### src/rtl/regfile_wb_scheduler.sv
// rtl/regfile_wb_scheduler.sv - register-file writeback arbiter with busy scoreboard
// Optional WB_BYPASS_EN: a committing write clears its busy bit for the same-cycle stall check.
module regfile_wb_scheduler #(
    parameter int index_width = 3,
    parameter int reg_width   = 32
) (
    input  logic                          clk,
    input  logic                          rst,
    input  logic                          iss_valid,
    input  logic                          iss_rd_we,
    input  logic [index_width-1:0]        iss_rd,
    input  logic [index_width-1:0]        iss_rs1,
    input  logic [index_width-1:0]        iss_rs2,
    output logic                          iss_stall,
    input  logic                          alu_valid,
    input  logic [index_width-1:0]        alu_rd,
    input  logic [reg_width-1:0]          alu_data,
    output logic                          alu_ready,
    input  logic                          lsu_valid,
    input  logic [index_width-1:0]        lsu_rd,
    input  logic [reg_width-1:0]          lsu_data,
    output logic                          lsu_ready,
    output logic                          rf_we,
    output logic [index_width-1:0]        rf_waddr,
    output logic [reg_width-1:0]          rf_wdata,
    output logic [(1<<index_width)-1:0]   busy,
    output logic                          wb_err
);
    localparam int num_regs = 1 << index_width;

    // 1 = LSU was granted last, so ALU takes the next contention
    logic                   last_grant;
    logic                   alu_grant;
    logic                   lsu_grant;
    logic                   wb_fire;
    logic [index_width-1:0] wb_rd;
    logic [reg_width-1:0]   wb_data;
    logic                   iss_accept;
    logic [num_regs-1:0]    stall_busy;
    logic [num_regs-1:0]    busy_next;

    always_comb begin
        alu_grant = 1'b0;
        lsu_grant = 1'b0;
        if (!rst) begin
            if (alu_valid && lsu_valid) begin
                alu_grant = last_grant;
                lsu_grant = !last_grant;
            end else begin
                alu_grant = alu_valid;
                lsu_grant = lsu_valid;
            end
        end
    end

    assign alu_ready = alu_grant;
    assign lsu_ready = lsu_grant;
    assign wb_fire   = alu_grant || lsu_grant;
    assign wb_rd     = alu_grant ? alu_rd : lsu_rd;
    assign wb_data   = alu_grant ? alu_data : lsu_data;

    always_comb begin
        stall_busy = busy;
`ifdef WB_BYPASS_EN
        if (rf_we) begin
            stall_busy[rf_waddr] = 1'b0;
        end
`endif
    end

    assign iss_stall  = iss_valid && (stall_busy[iss_rs1] || stall_busy[iss_rs2] ||
                                      (iss_rd_we && stall_busy[iss_rd]));
    assign iss_accept = iss_valid && !iss_stall;

    // Set is applied after clear so a same-index issue keeps the register busy
    always_comb begin
        busy_next = busy;
        if (rf_we) begin
            busy_next[rf_waddr] = 1'b0;
        end
        if (iss_accept && iss_rd_we) begin
            busy_next[iss_rd] = 1'b1;
        end
    end

    always_ff @(posedge clk) begin
        if (rst) begin
            busy       <= '0;
            rf_we      <= 1'b0;
            rf_waddr   <= '0;
            rf_wdata   <= '0;
            wb_err     <= 1'b0;
            last_grant <= 1'b1;
        end else begin
            busy  <= busy_next;
            rf_we <= wb_fire;
            if (wb_fire) begin
                rf_waddr   <= wb_rd;
                rf_wdata   <= wb_data;
                last_grant <= lsu_grant;
                if (!busy[wb_rd]) begin
                    wb_err <= 1'b1;
                end
            end
        end
    end
endmodule

### config.mk
export PLATFORM = ihp-sg13g2
export DESIGN_NAME = regfile_wb_scheduler
export DESIGN_NICKNAME = d
export VERILOG_FILES = /design/src/rtl/regfile_wb_scheduler.sv
export SDC_FILE = /design/constraint.sdc
export NUM_CORES = 1
export LEC_CHECK = 0
export ABC_AREA = 1
export BUFFER_PORTS_ARGS = -buffer_cell sg13g2_buf_4
export CAP_MARGIN = 5
export CORE_ASPECT_RATIO = 1.1
export CORE_MARGIN = 30
export CORE_UTILIZATION = 45
export CTS_CLUSTER_SIZE = 8
export DETAILED_ROUTE_END_ITERATION = 10
export GPL_ROUTABILITY_DRIVEN = 1
export PLACE_DENSITY = 0.9
export SYNTH_ARGS = -nofsm -noshare
export SYNTH_HDL_FRONTEND = slang
export SYNTH_SLANG_ARGS = --single-unit
### constraint.sdc
create_clock -name clk -period 1 [get_ports clk]
set_clock_uncertainty 0.1 [all_clocks]
set_input_delay 0.15 -clock clk [delete_from_list [all_inputs] [get_ports clk]]
set_output_delay 0.15 -clock clk [all_outputs]
set_load 0.01 [all_outputs]
# After elaboration in Yosys (flattened, before gate mapping)
# Cells that the tools add are included.
[op_classes] order_cmp=7 muxes=20 n_bitwise=4 reduce_logical=13
[ops] operator="2-to-1 mux 32 bit" count=1
[ops] operator="< comparator 3 x 4 -> 1 bit (second input constant)" count=5
[ops] operator="2-to-1 mux 8 bit" count=2
[ops] operator="binary-select mux 1 bit (select 3 bit)" count=4
[ops] operator="2-to-1 mux 1 bit" count=10
[ops] operator="AND 8 bit" count=1
[ops] operator="NOT 8 bit" count=1
[ops] operator="OR 8 bit" count=1
[ops] operator="logical AND 1 bit" count=7
[ops] operator="demux 1 bit (select 3 bit)" count=2
[ops] operator=">= comparator 3 x 1 -> 1 bit (second input constant)" count=2
[ops] operator="logical OR 1 bit" count=3
[ops] operator="2-to-1 mux 3 bit" count=1
[ops] operator="zero test 1 bit" count=2
[ops] operator="AND reduction 2 bit" count=1
[ops] operator="NOT 1 bit" count=1
[word_totals] reg_bits=46 in_bits=85 output_inout_bits=48 word_cells=50

# Longest topological paths before layout
# Gate-level depths: netlist of run 1.
[logic_depth] ltp_word=9 depth_mapped=11

# Worst setup path after synthesis of run 1
# No wires, ideal clock.
[synth_path] path_type="register -> register" from="register last_grant" to="register wb_err" t_arrival_ns=0.815 required_time_ns=0.781 slack_ns=-0.034 stages_incl_launch_ff=11 path_buffers=0 period_less_slack_ns=1.034 cell_sequence="dfrbpq_1 -> inv_1 -> nand2_2 -> nand2_2 -> nand2b_1 -> nor2b_1 -> nand3_1 -> nand3_1 -> nand2b_1 -> nor2b_1 -> nor2_1"
[synth_between] elab_chain_cells=7
[synth_rtl] item="from (decl)" line="32" rtl="logic last_grant;"
[synth_rtl] item="from (signal assigned)" line="100" rtl="last_grant <= lsu_grant;"
[synth_rtl] item="2-to-1 mux 1 bit" line="46" rtl="if (alu_valid && lsu_valid) begin"
[synth_rtl] item="2-to-1 mux 1 bit" line="45" rtl="if (!rst) begin"
[synth_rtl] item="2-to-1 mux 3 bit" line="59" rtl="assign wb_rd = alu_grant ? alu_rd : lsu_rd;"
[synth_rtl] item="binary-select mux 1 bit (select 3 bit)" line="101" rtl="if (!busy[wb_rd]) begin"
[synth_rtl] item="2-to-1 mux 1 bit (not written as such)" line="101"
[synth_rtl] item="NOT 1 bit (no source line)"
[synth_rtl] item="AND reduction 2 bit (no source line) (*)"
[synth_rtl] item="to (signal assigned)" line="92" rtl="wb_err <= 1'b0;"
[synth_rtl] item="to (signal assigned)" line="102" rtl="wb_err <= 1'b1;"
[synth_rtl] item="to (decl)" line="27" rtl="output logic wb_err"
# Every way passes the cells marked *; elsewhere a longest branch is shown, timed or not. The select of a mux whose other input is x is not followed.
# A chain may end at the register's enable or synchronous reset.

# Worst setup path after layout of run 1
[layout_path] from="register busy[6]" to="output port iss_stall"
[layout_between] elab_chain_cells=5
[layout_rtl] item="from (decl)" line="26" rtl="output logic [(1<<index_width)-1:0] busy,"
[layout_rtl] item="from (signal assigned)" line="95" rtl="busy <= busy_next;"
[layout_rtl] item="binary-select mux 1 bit (select 3 bit) (on tied branches)" line="71, 72"
[layout_rtl] item="2-to-1 mux 1 bit (on tied branches)" line="71, 72"
[layout_rtl] item="logical OR 1 bit / logical AND 1 bit (equally long branches)" line="71, 72"
[layout_rtl] item="logical OR 1 bit (*)" line="71" rtl="assign iss_stall = iss_valid && (stall_busy[iss_rs1] || stall_busy[iss_rs2] ||"
[layout_rtl] item="logical AND 1 bit (*)" line="71"
[layout_rtl] item="to (decl)" line="14" rtl="output logic iss_stall,"
# Marks and branches as above.

==> impl_metrics.toml, run 1 <==
[finish]
seq_area_sq_um = 2270
layout_commonest_cell = "buf_4"
final_nets = 724
area_growth_pct = 83.6
layout_common_cells = "buf_4 (141), buf_1 (78), o21ai_1 (77), tiehi (46), a21oi_1 (38)"
num_antenna_cells = 0
drive_gt1_frac = 0.360
final_util = 0.860
final_area_sq_um = 9000
multi_input_area_sq_um = 2380
num-fill-cells = 329

[logic_synthesis]
netlist_instances = 354
synth_xor_area_frac = 0
avgSynthCellArea_sq_um = 13.8
synth_compound_area_frac = 0.225
synth_mux_area_frac = 0
syn_area_sq_um = 4900
ys_seq_area_frac = 0.460
synth.area.top_cells = "dfrbpq_1 (46%), o21ai_1 (14%), a21oi_1 (8.0%), nand2b_1 (6.8%), nand2_1 (6.2%)"
yosysWarnings = 1
yosys.area_share.simple = 0.244
synth_top_area_frac = 0.460
synth-seq-cells = 46
synth_comb_area_leader = "simple AND/OR/NAND/NOR gates"
yosysUniqueCellTypes = 22
yosys.area.top_type = "dfrbpq_1"

[floorplan]
die_area_sq_um = 27000
num_rows = 28
fp.coreArea_sq_um = 10500
ioPinCount = 133
die_x_um = 160
taps = 0
die_y_um = 169
start_util = 0.468

[sta]
drv_fanout = 0
fin_crit_ps = 1240
fmax_ghz = 0.805
finalCritPeriodShare = 1.24
hold_viol = 0
finalSetupViolCount = 47
tightest_slew_ps = 223
rsz0062_at_grt = "true"
worst_slack_ps = -242
relSlewSlack = 0.911
slew_viol_final = 0

[detailed_routing]
wl_metal2_um = 10000
routed_wl_um = 20100
drtAntennaViolNets = 0
wl_metal3_um = 8350
first_pass_iters = 4
avgRoutedWirePerCell_um = 31.2
drtIter0Drc = 379
via_count = 3832
wl_metal4_um = 1700
via_per_inst = 5.95
drc = 0

[global_route]
grt_pass1_wl_um = 27500
grt-ovfl-total = 0
grt_antenna_before_repair = 0
grt_max_degree = 9
grt_usage = 0.0926
grt_pass1_vias = 3669

[clocking]
clk_path_buf_depth = 2
cts_tree = "built"
root_buffer = "buf_4"
cts-buffers-inserted = 9
htreeDepth = 3
clock_latency_ps = 230
cts_hold_buffers = 0
clk_pin_slew_ps = 50
clock-sinks = 46

[power]
finalPower_mw = 4.82
p_leak_nw = 205
powerDensity_nw_per_um2 = 536
ir_worst_vdd_uv = 4970

[worst_setup_path]
cp_data_required_time_ps = 750
crit_type = "reg2out"
crit_path_end_kind = "output pin"
path_max_fanout = 3
arrival_ps = 990
cp-start-kind = "flop"

[run]
cap_violations = 0

[placement]
post_dp_cell_area_sq_um = 7860
io_buffers = 132
hpwlAfterDp_um = 14000
place_congestion = 0.619

[run_status]
run_status = "finished, violations left"
violations = "negative setup slack"

[worst_hold_path]
hold_class = "in2reg"
## final timing paths
check,startpoint,endpoint,slack [ps],cells past startpoint
min reg2reg,rf_wdata[2]$_SDFFE_PP0P_,rf_wdata[2]$_SDFFE_PP0P_,250,2
max,busy[6]$_SDFF_PP0_,iss_stall,-240,9
max reg2reg,busy[5]$_SDFF_PP0_,wb_err$_SDFFE_PP0P_,-230,13
min,alu_data[5],rf_wdata[5]$_SDFFE_PP0P_,50,3
## per-layer routing
metal   vias up  share of wire  GRT usage
Metal5        -        0.00035          0
Metal4        4          0.084     0.0117
Metal3      249           0.42      0.136
Metal2     1814           0.50      0.236
Metal1     1765              -          -
## Yosys cell counts (all sizes together)
| master | instances |
|---|---|
| tiehi | 1 |
| and2 | 1 |
| inv | 26 |
| nor3 | 6 |
| dfrbpq | 46 |
| nand4 | 1 |
| nor2b | 4 |
| buf | 19 |
| o21ai | 77 |
| a21oi | 44 |
| nand2 | 46 |
| nor2 | 14 |
| nand3 | 32 |
| nand2b | 37 |
## through the flow
stage	setup WS [ps]	std cells	hold WS, ps	setup TNS, ps
2_1_floorplan	-10.7	399	179	-16.9
3_3_place_gp	-171	598	224	-5780
3_5_place_dp	-237	598	225	-7620
5_1_grt	-310	644	39.7	-10590
4_1_cts	-221	645	33.2	-6700
6_report	-242	644	54.1	-7390
## sequential cells by signal, summed over array words and instances, names as in the netlist
name	flops
busy	8
last_grant	1
rf_waddr	3
rf_wdata	32
rf_we	1
wb_err	1
## logic make-up after synthesis
| group | Yosys count |
|---|---|
| other | 1 |
| and+or+nand+nor | 141 |
| AOI/OAI and AO/OA | 121 |
| buffers and inverters | 45 |
| DFF | 46 |
## critical path: stages, from the launching register on
cell,delay (ps)
dfrbpq_2,200
inv_2,50
nand2_1,50
nand3_1,50
nand3_1,100
nand2_2,60
nand2_2,60
nor2_2,70
nor2b_1,40
buf_4,80
## area by class of cell
| type | count | share of cell area |
|---|---|---|
| Multi-Input combinational cell | 262 | 0.264 |
| Clock buffer | 14 | 0.0185 |
| Inverter | 26 | 0.0204 |
| Tie cell | 46 | 0.0371 |
| Sequential cell | 46 | 0.252 |
| Timing Repair Buffer | 248 | 0.406 |
| Clock inverter | 2 | 0.00121 |
## report_power, final
group	switching [mW]	internal (mW)	total [mW]
Sequential	0.0734	2.65	2.72
Clock	0.459	0.394	0.854
Combinational	0.533	0.712	1.24
## timing repair
action	4_1_cts	5_1_grt
setup endpoints to repair	47	49
setup buffers	35	6
pin swaps	37	26
resized for setup	72	21
hold endpoints to repair	0	0
cloned	0	0
No activity file was read; power rests on OpenSTA's default activity.
==> run 2, diff against run 1 <==
==> constraint.sdc (replaced) <==
create_clock -name clk -period 1 [get_ports clk]
set_clock_uncertainty 0.1 [all_clocks]
set_input_delay 0.2 -clock clk [delete_from_list [all_inputs] [get_ports clk]]
set_output_delay 0.2 -clock clk [all_outputs]
set_load 0.01 [all_outputs]
==> run 2 against run 1 <==
The flow still finishes with violations (negative setup slack). First-iteration DRC count shrank 39%. Sequential share of layout area grew 0.29 points. Register-to-register slack is essentially flat. Via count shrank 7.0%. Total power shrank 2.8%. Cell count shrank 2.6%. Global-route usage shrank 0.75 points. Sequential power is essentially flat. Clock power shrank 11%. Sequential cell count is the same. Fmax shrank 3.8%.
==> impl_metrics.toml, run 2 (same netlist as run 1, synthesis figures left out) <==
[worst_setup_path]
cp-start-kind = "flop"
path_max_fanout = 4
crit_chain = "nand2_1, nand3_1, nand2_1, nand2b_1, nand2_2, nand2_2, nor2_2, nor2b_2, buf_8"
cp_data_required_time_ps = 700
crit_type = "reg2out"
worst-path-buf-inv = 1
max_stage_delay_ps = 210
crit_path_end_kind = "output pin"
cpMaxStageDelayCell = "dfrbpq_2"
arrival_ps = 990
crit_family = "simple AND/OR/NAND/NOR gates"

[sta]
tightest_slew_ps = 208
fin_crit_ps = 1290
worst_slack_ps = -291
slew_viol_final = 0
finalSetupViolCount = 49
relSlewSlack = 0.917
hold_viol = 0
rsz0062_at_grt = "true"
fmax_ghz = 0.775
drv_fanout = 0
hold_slack_ps = 95.0
finalCritPeriodShare = 1.29

[finish]
area_growth_pct = 81.4
regMostFlops = "rf_wdata"
num_antenna_cells = 0
drive_gt1_frac = 0.381
final_util = 0.850
layout_common_cells = "buf_4 (140), o21ai_1 (77), buf_1 (58), tiehi (46), a21oi_1 (41)"
top_regs = "rf_wdata: 32 flops, busy: 8 flops, rf_waddr: 3 flops"
fin_cells = 627
final_nets = 712
layout_commonest_cell = "buf_4"
largest_reg_flops = 32

[power]
finalPower_mw = 4.69
powerDensity_nw_per_um2 = 527
power_switching_mw = 0.993
p_leak_nw = 208
combPwrFrac = 0.257
power.internal_mw = 3.69
power_frac_seq = 0.580
swShare = 0.212
p_clk_frac = 0.163
ir_worst_vdd_uv = 9320

[clocking]
clock_latency_ps = 230
htreeDepth = 3
root_buffer = "buf_4"
cts-buffers-inserted = 9
cts_tree = "built"
clk_pin_slew_ps = 50
clock-sinks = 46
clk_path_buf_depth = 2
cts_hold_buffers = 0

[global_route]
grt_max_degree = 9
grt_pass1_wl_um = 25200
grt_usage = 0.0851
grt-ovfl-total = 0
grt_pass1_vias = 3388
grt_antenna_before_repair = 0

[placement]
dp_cells = 592
place_congestion = 0.599
io_buffers = 132
hpwlAfterDp_um = 13900

[floorplan]
num_rows = 28
ioPinCount = 133
die_y_um = 169
start_util = 0.468
fp.coreArea_sq_um = 10500
die_x_um = 160
taps = 0
die_area_sq_um = 27000

[detailed_routing]
first_pass_iters = 4
drtAntennaViolNets = 0
avgRoutedWirePerCell_um = 29.1
via_count = 3562
routed_wl_um = 18200
drc = 0
drtIter0Drc = 233
via_per_inst = 5.68

[run]
cap_violations = 0

[run_status]
run_status = "finished, violations left"
violations = "negative setup slack"

[worst_hold_path]
hold_class = "in2reg"
==> run 2: cell count changes in the layout (fill, tap and decap cells not counted), sizes merged <==
cell  change
buf      -17
==> run 2: routing by layer <==
layer   track usage  routed length (um)
Metal2        0.227                9690
Metal3        0.124                7550
Metal4      0.00234                 983
Metal5            0                   9
==> run 2: area by class of cell <==
type                    instances  area [sq um]
tie cells                      46           334
flip-flops and latches         46          2270
fillers                       343          1570
repair buffers                236          3560
clock inverters                 2          10.9
clock buffers                   9           131
inverters                      26           196
multi-input cells             262          2390
==> run 2: final timing paths <==
kind,end,slack (ps),from,cells after the start
worst max-delay path,iss_stall,-290,busy[4]$_SDFF_PP0_,9
worst min-delay path,wb_err$_SDFFE_PP0P_,90,rst,3
worst max register to register,busy[0]$_SDFF_PP0_,-240,busy[4]$_SDFF_PP0_,11
worst min register to register,rf_wdata[14]$_SDFFE_PP0P_,250,rf_wdata[14]$_SDFFE_PP0P_,2
==> run 2: stage by stage <==
step           cell area, sq um  setup TNS, ps  setup slack, ps
2_1_floorplan              5350           -498            -58.7
3_3_place_gp               7880          -9250             -248
3_5_place_dp               7880         -11090             -287
4_1_cts                    8610          -6830             -273
5_1_grt                    8890         -10420             -360
6_report                   8890          -7520             -291
==> run 2: tightest hold or removal path, cell delays in order <==
cell    delay, ps
buf_4          80
buf_8          80
nor2_1         30
==> run 2: power groups by stage <==
stage | combinational, mW | sequential, mW | clock (mW)
after detailed placement | 0.950 | 2.74 | 0
after CTS | 1.12 | 2.72 | 0.764
after global routing | 1.28 | 2.73 | 0.841
after global placement | 0.918 | 2.74 | 0
final | 1.20 | 2.72 | 0.764
after floorplan | 0.349 | 2.75 | 0
==> run 2: timing repair <==
action,in CTS,in global routing
pin swaps,21,23
gates resized for setup,64,31
setup buffers,12,19
setup endpoints to repair,48,50
==> run 3, diff against run 2 <==
==> constraint.sdc (replaced) <==
create_clock -name clk -period 1.1 [get_ports clk]
set_clock_uncertainty 0.1 [all_clocks]
set_input_delay 0.22 -clock clk [delete_from_list [all_inputs] [get_ports clk]]
set_output_delay 0.22 -clock clk [all_outputs]
set_load 0.01 [all_outputs]
==> run 3 against run 2 <==
The flow still finishes with violations (negative setup slack). Sequential power is 8.8% lower. Critical path depth stayed put. Wire length is 2.6% higher. Clock power is 11% lower. Hold slack better by 11 ps. Utilization is 1.1 points higher. Sequential cell count stayed put. Total power is 8.3% lower. Non-clock buffer count is 8 higher. Combinational power is 5% lower. Critical endpoint unchanged.
==> impl_metrics.toml, run 3 (same netlist as run 1, synthesis figures left out) <==
[worst_hold_path]
min_delay_path_depth = 3
hold_class = "in2reg"

[global_route]
grt_pass1_wl_um = 24500
grt-ovfl-total = 0
grt_usage = 0.0825
grt_antenna_before_repair = 0
grt_pass1_vias = 3381
grt_max_degree = 9

[clocking]
root_buffer = "buf_4"
cts_tree = "built"
clk_path_buf_depth = 2
htreeDepth = 3
cts-buffers-inserted = 9
clock-sinks = 46
clk_pin_slew_ps = 50
clock_latency_ps = 230
cts_hold_buffers = 0

[finish]
area_growth_pct = 83.8
largest_reg_flops = 32
drive_gt1_frac = 0.380
top_regs = "rf_wdata: 32 flops, busy: 8 flops, rf_waddr: 3 flops"
final_nets = 720
final_util = 0.861
layout_commonest_cell = "buf_4"
layout_common_cells = "buf_4 (145), o21ai_1 (77), buf_1 (63), tiehi (46)"
regMostFlops = "rf_wdata"
num_antenna_cells = 0

[sta]
hold_slack_ps = 106
setup_tns_ps = -5320
fin_crit_ps = 1290
finalSetupViolCount = 46
fmax_ghz = 0.774
hold_viol = 0
relSlewSlack = 0.916
finalCritPeriodShare = 1.17
tightest_slew_ps = 211
drv_fanout = 0
rsz0062_at_grt = "true"
worst_slack_ps = -192
slew_viol_final = 0

[detailed_routing]
wl_metal2_um = 9470
first_pass_iters = 5
via_count = 3627
drtIter0Drc = 368
avgRoutedWirePerCell_um = 29.5
drtAntennaViolNets = 0
via_per_inst = 5.71
wl_metal3_um = 8130
routed_wl_um = 18700
wl_metal4_um = 1110
drc = 0

[floorplan]
die_y_um = 169
die_x_um = 160
start_util = 0.468
ioPinCount = 133
num_rows = 28
die_area_sq_um = 27000
taps = 0
fp.coreArea_sq_um = 10500

[worst_setup_path]
path_max_fanout = 3
r2r_cells = 12
arrival_ps = 970
cp_data_required_time_ps = 780
crit_path_end_kind = "output pin"
cp-start-kind = "flop"
crit_type = "reg2out"

[run]
cap_violations = 0

[run_status]
violations = "negative setup slack"
run_status = "finished, violations left"

[power]
p_leak_nw = 199
powerDensity_nw_per_um2 = 477
ir_worst_vdd_uv = 8680

[placement]
place_congestion = 0.612
hpwlAfterDp_um = 13600
io_buffers = 132
run 3: cell count changes in the layout (fill, tap and decap cells not counted), sizes merged:
cell / delta
buf: +8
run 3: what timing repair did:
item | in CTS | in global routing
pin swaps | 26 | 25
endpoints found under the setup margin | 42 | 48
gates cloned | 0 | 0
resized for setup | 63 | 47
setup buffers | 16 | 8
run 3: final cells by class:
type                    count  area (sq um)
repair buffers            244          3680
flip-flops and latches     46          2270
tie cells                  46           334
multi-input cells         262          2390
clock buffers               9           131
inverters                  26           191
fillers                   353          1460
clock inverters             2          10.9
run 3: worst paths after layout:
path	from	end	slack, ps
setup reg to reg	last_grant$_SDFFE_PP1P_	rf_wdata[5]$_SDFFE_PP0P_	-180
hold reg to reg	rf_wdata[8]$_SDFFE_PP0P_	rf_wdata[8]$_SDFFE_PP0P_	240
setup / recovery	busy[6]$_SDFF_PP0_	iss_stall	-190
hold / removal	rst	wb_err$_SDFFE_PP0P_	110
run 3: per-stage QoR:
stage / instances / area, sq um / worst slack (ps) / total power [mW]
after global placement: 606 / 7860 / -174 / 3.31
after CTS: 632 / 8590 / -195 / 4.15
after detailed placement: 608 / 7870 / -303 / 3.35
final: 635 / 9010 / -192 / 4.30
after global routing: 635 / 9010 / -277 / 4.45
after floorplan: 399 / 5240 / 3.89 / 2.80
run 3: worst max-delay path, cell delays in order (launching register included):
cell	delay (ps)
dfrbpq_1	200
inv_2	50
nand2_1	50
nand3_1	50
nand3_1	110
nand2_2	60
nand2_2	60
nor2_2	60
nor2b_2	40
buf_8	70
run 3: where the power goes:
group | total (mW) | internal [mW] | switching, mW
Sequential | 2.48 | 2.41 | 0.0639
Combinational | 1.14 | 0.671 | 0.470
Clock | 0.681 | 0.307 | 0.374
Total | 4.30 | 3.39 | 0.909
run 3: per-layer routing:
metal | global-route usage | part of all wire | up-vias
Metal1 | - | - | 1755
Metal2 | 0.202 | 0.51 | 1668
Metal3 | 0.136 | 0.43 | 202
Metal4 | 0 | 0.059 | 2
Metal5 | 0 | 0.00032 | -
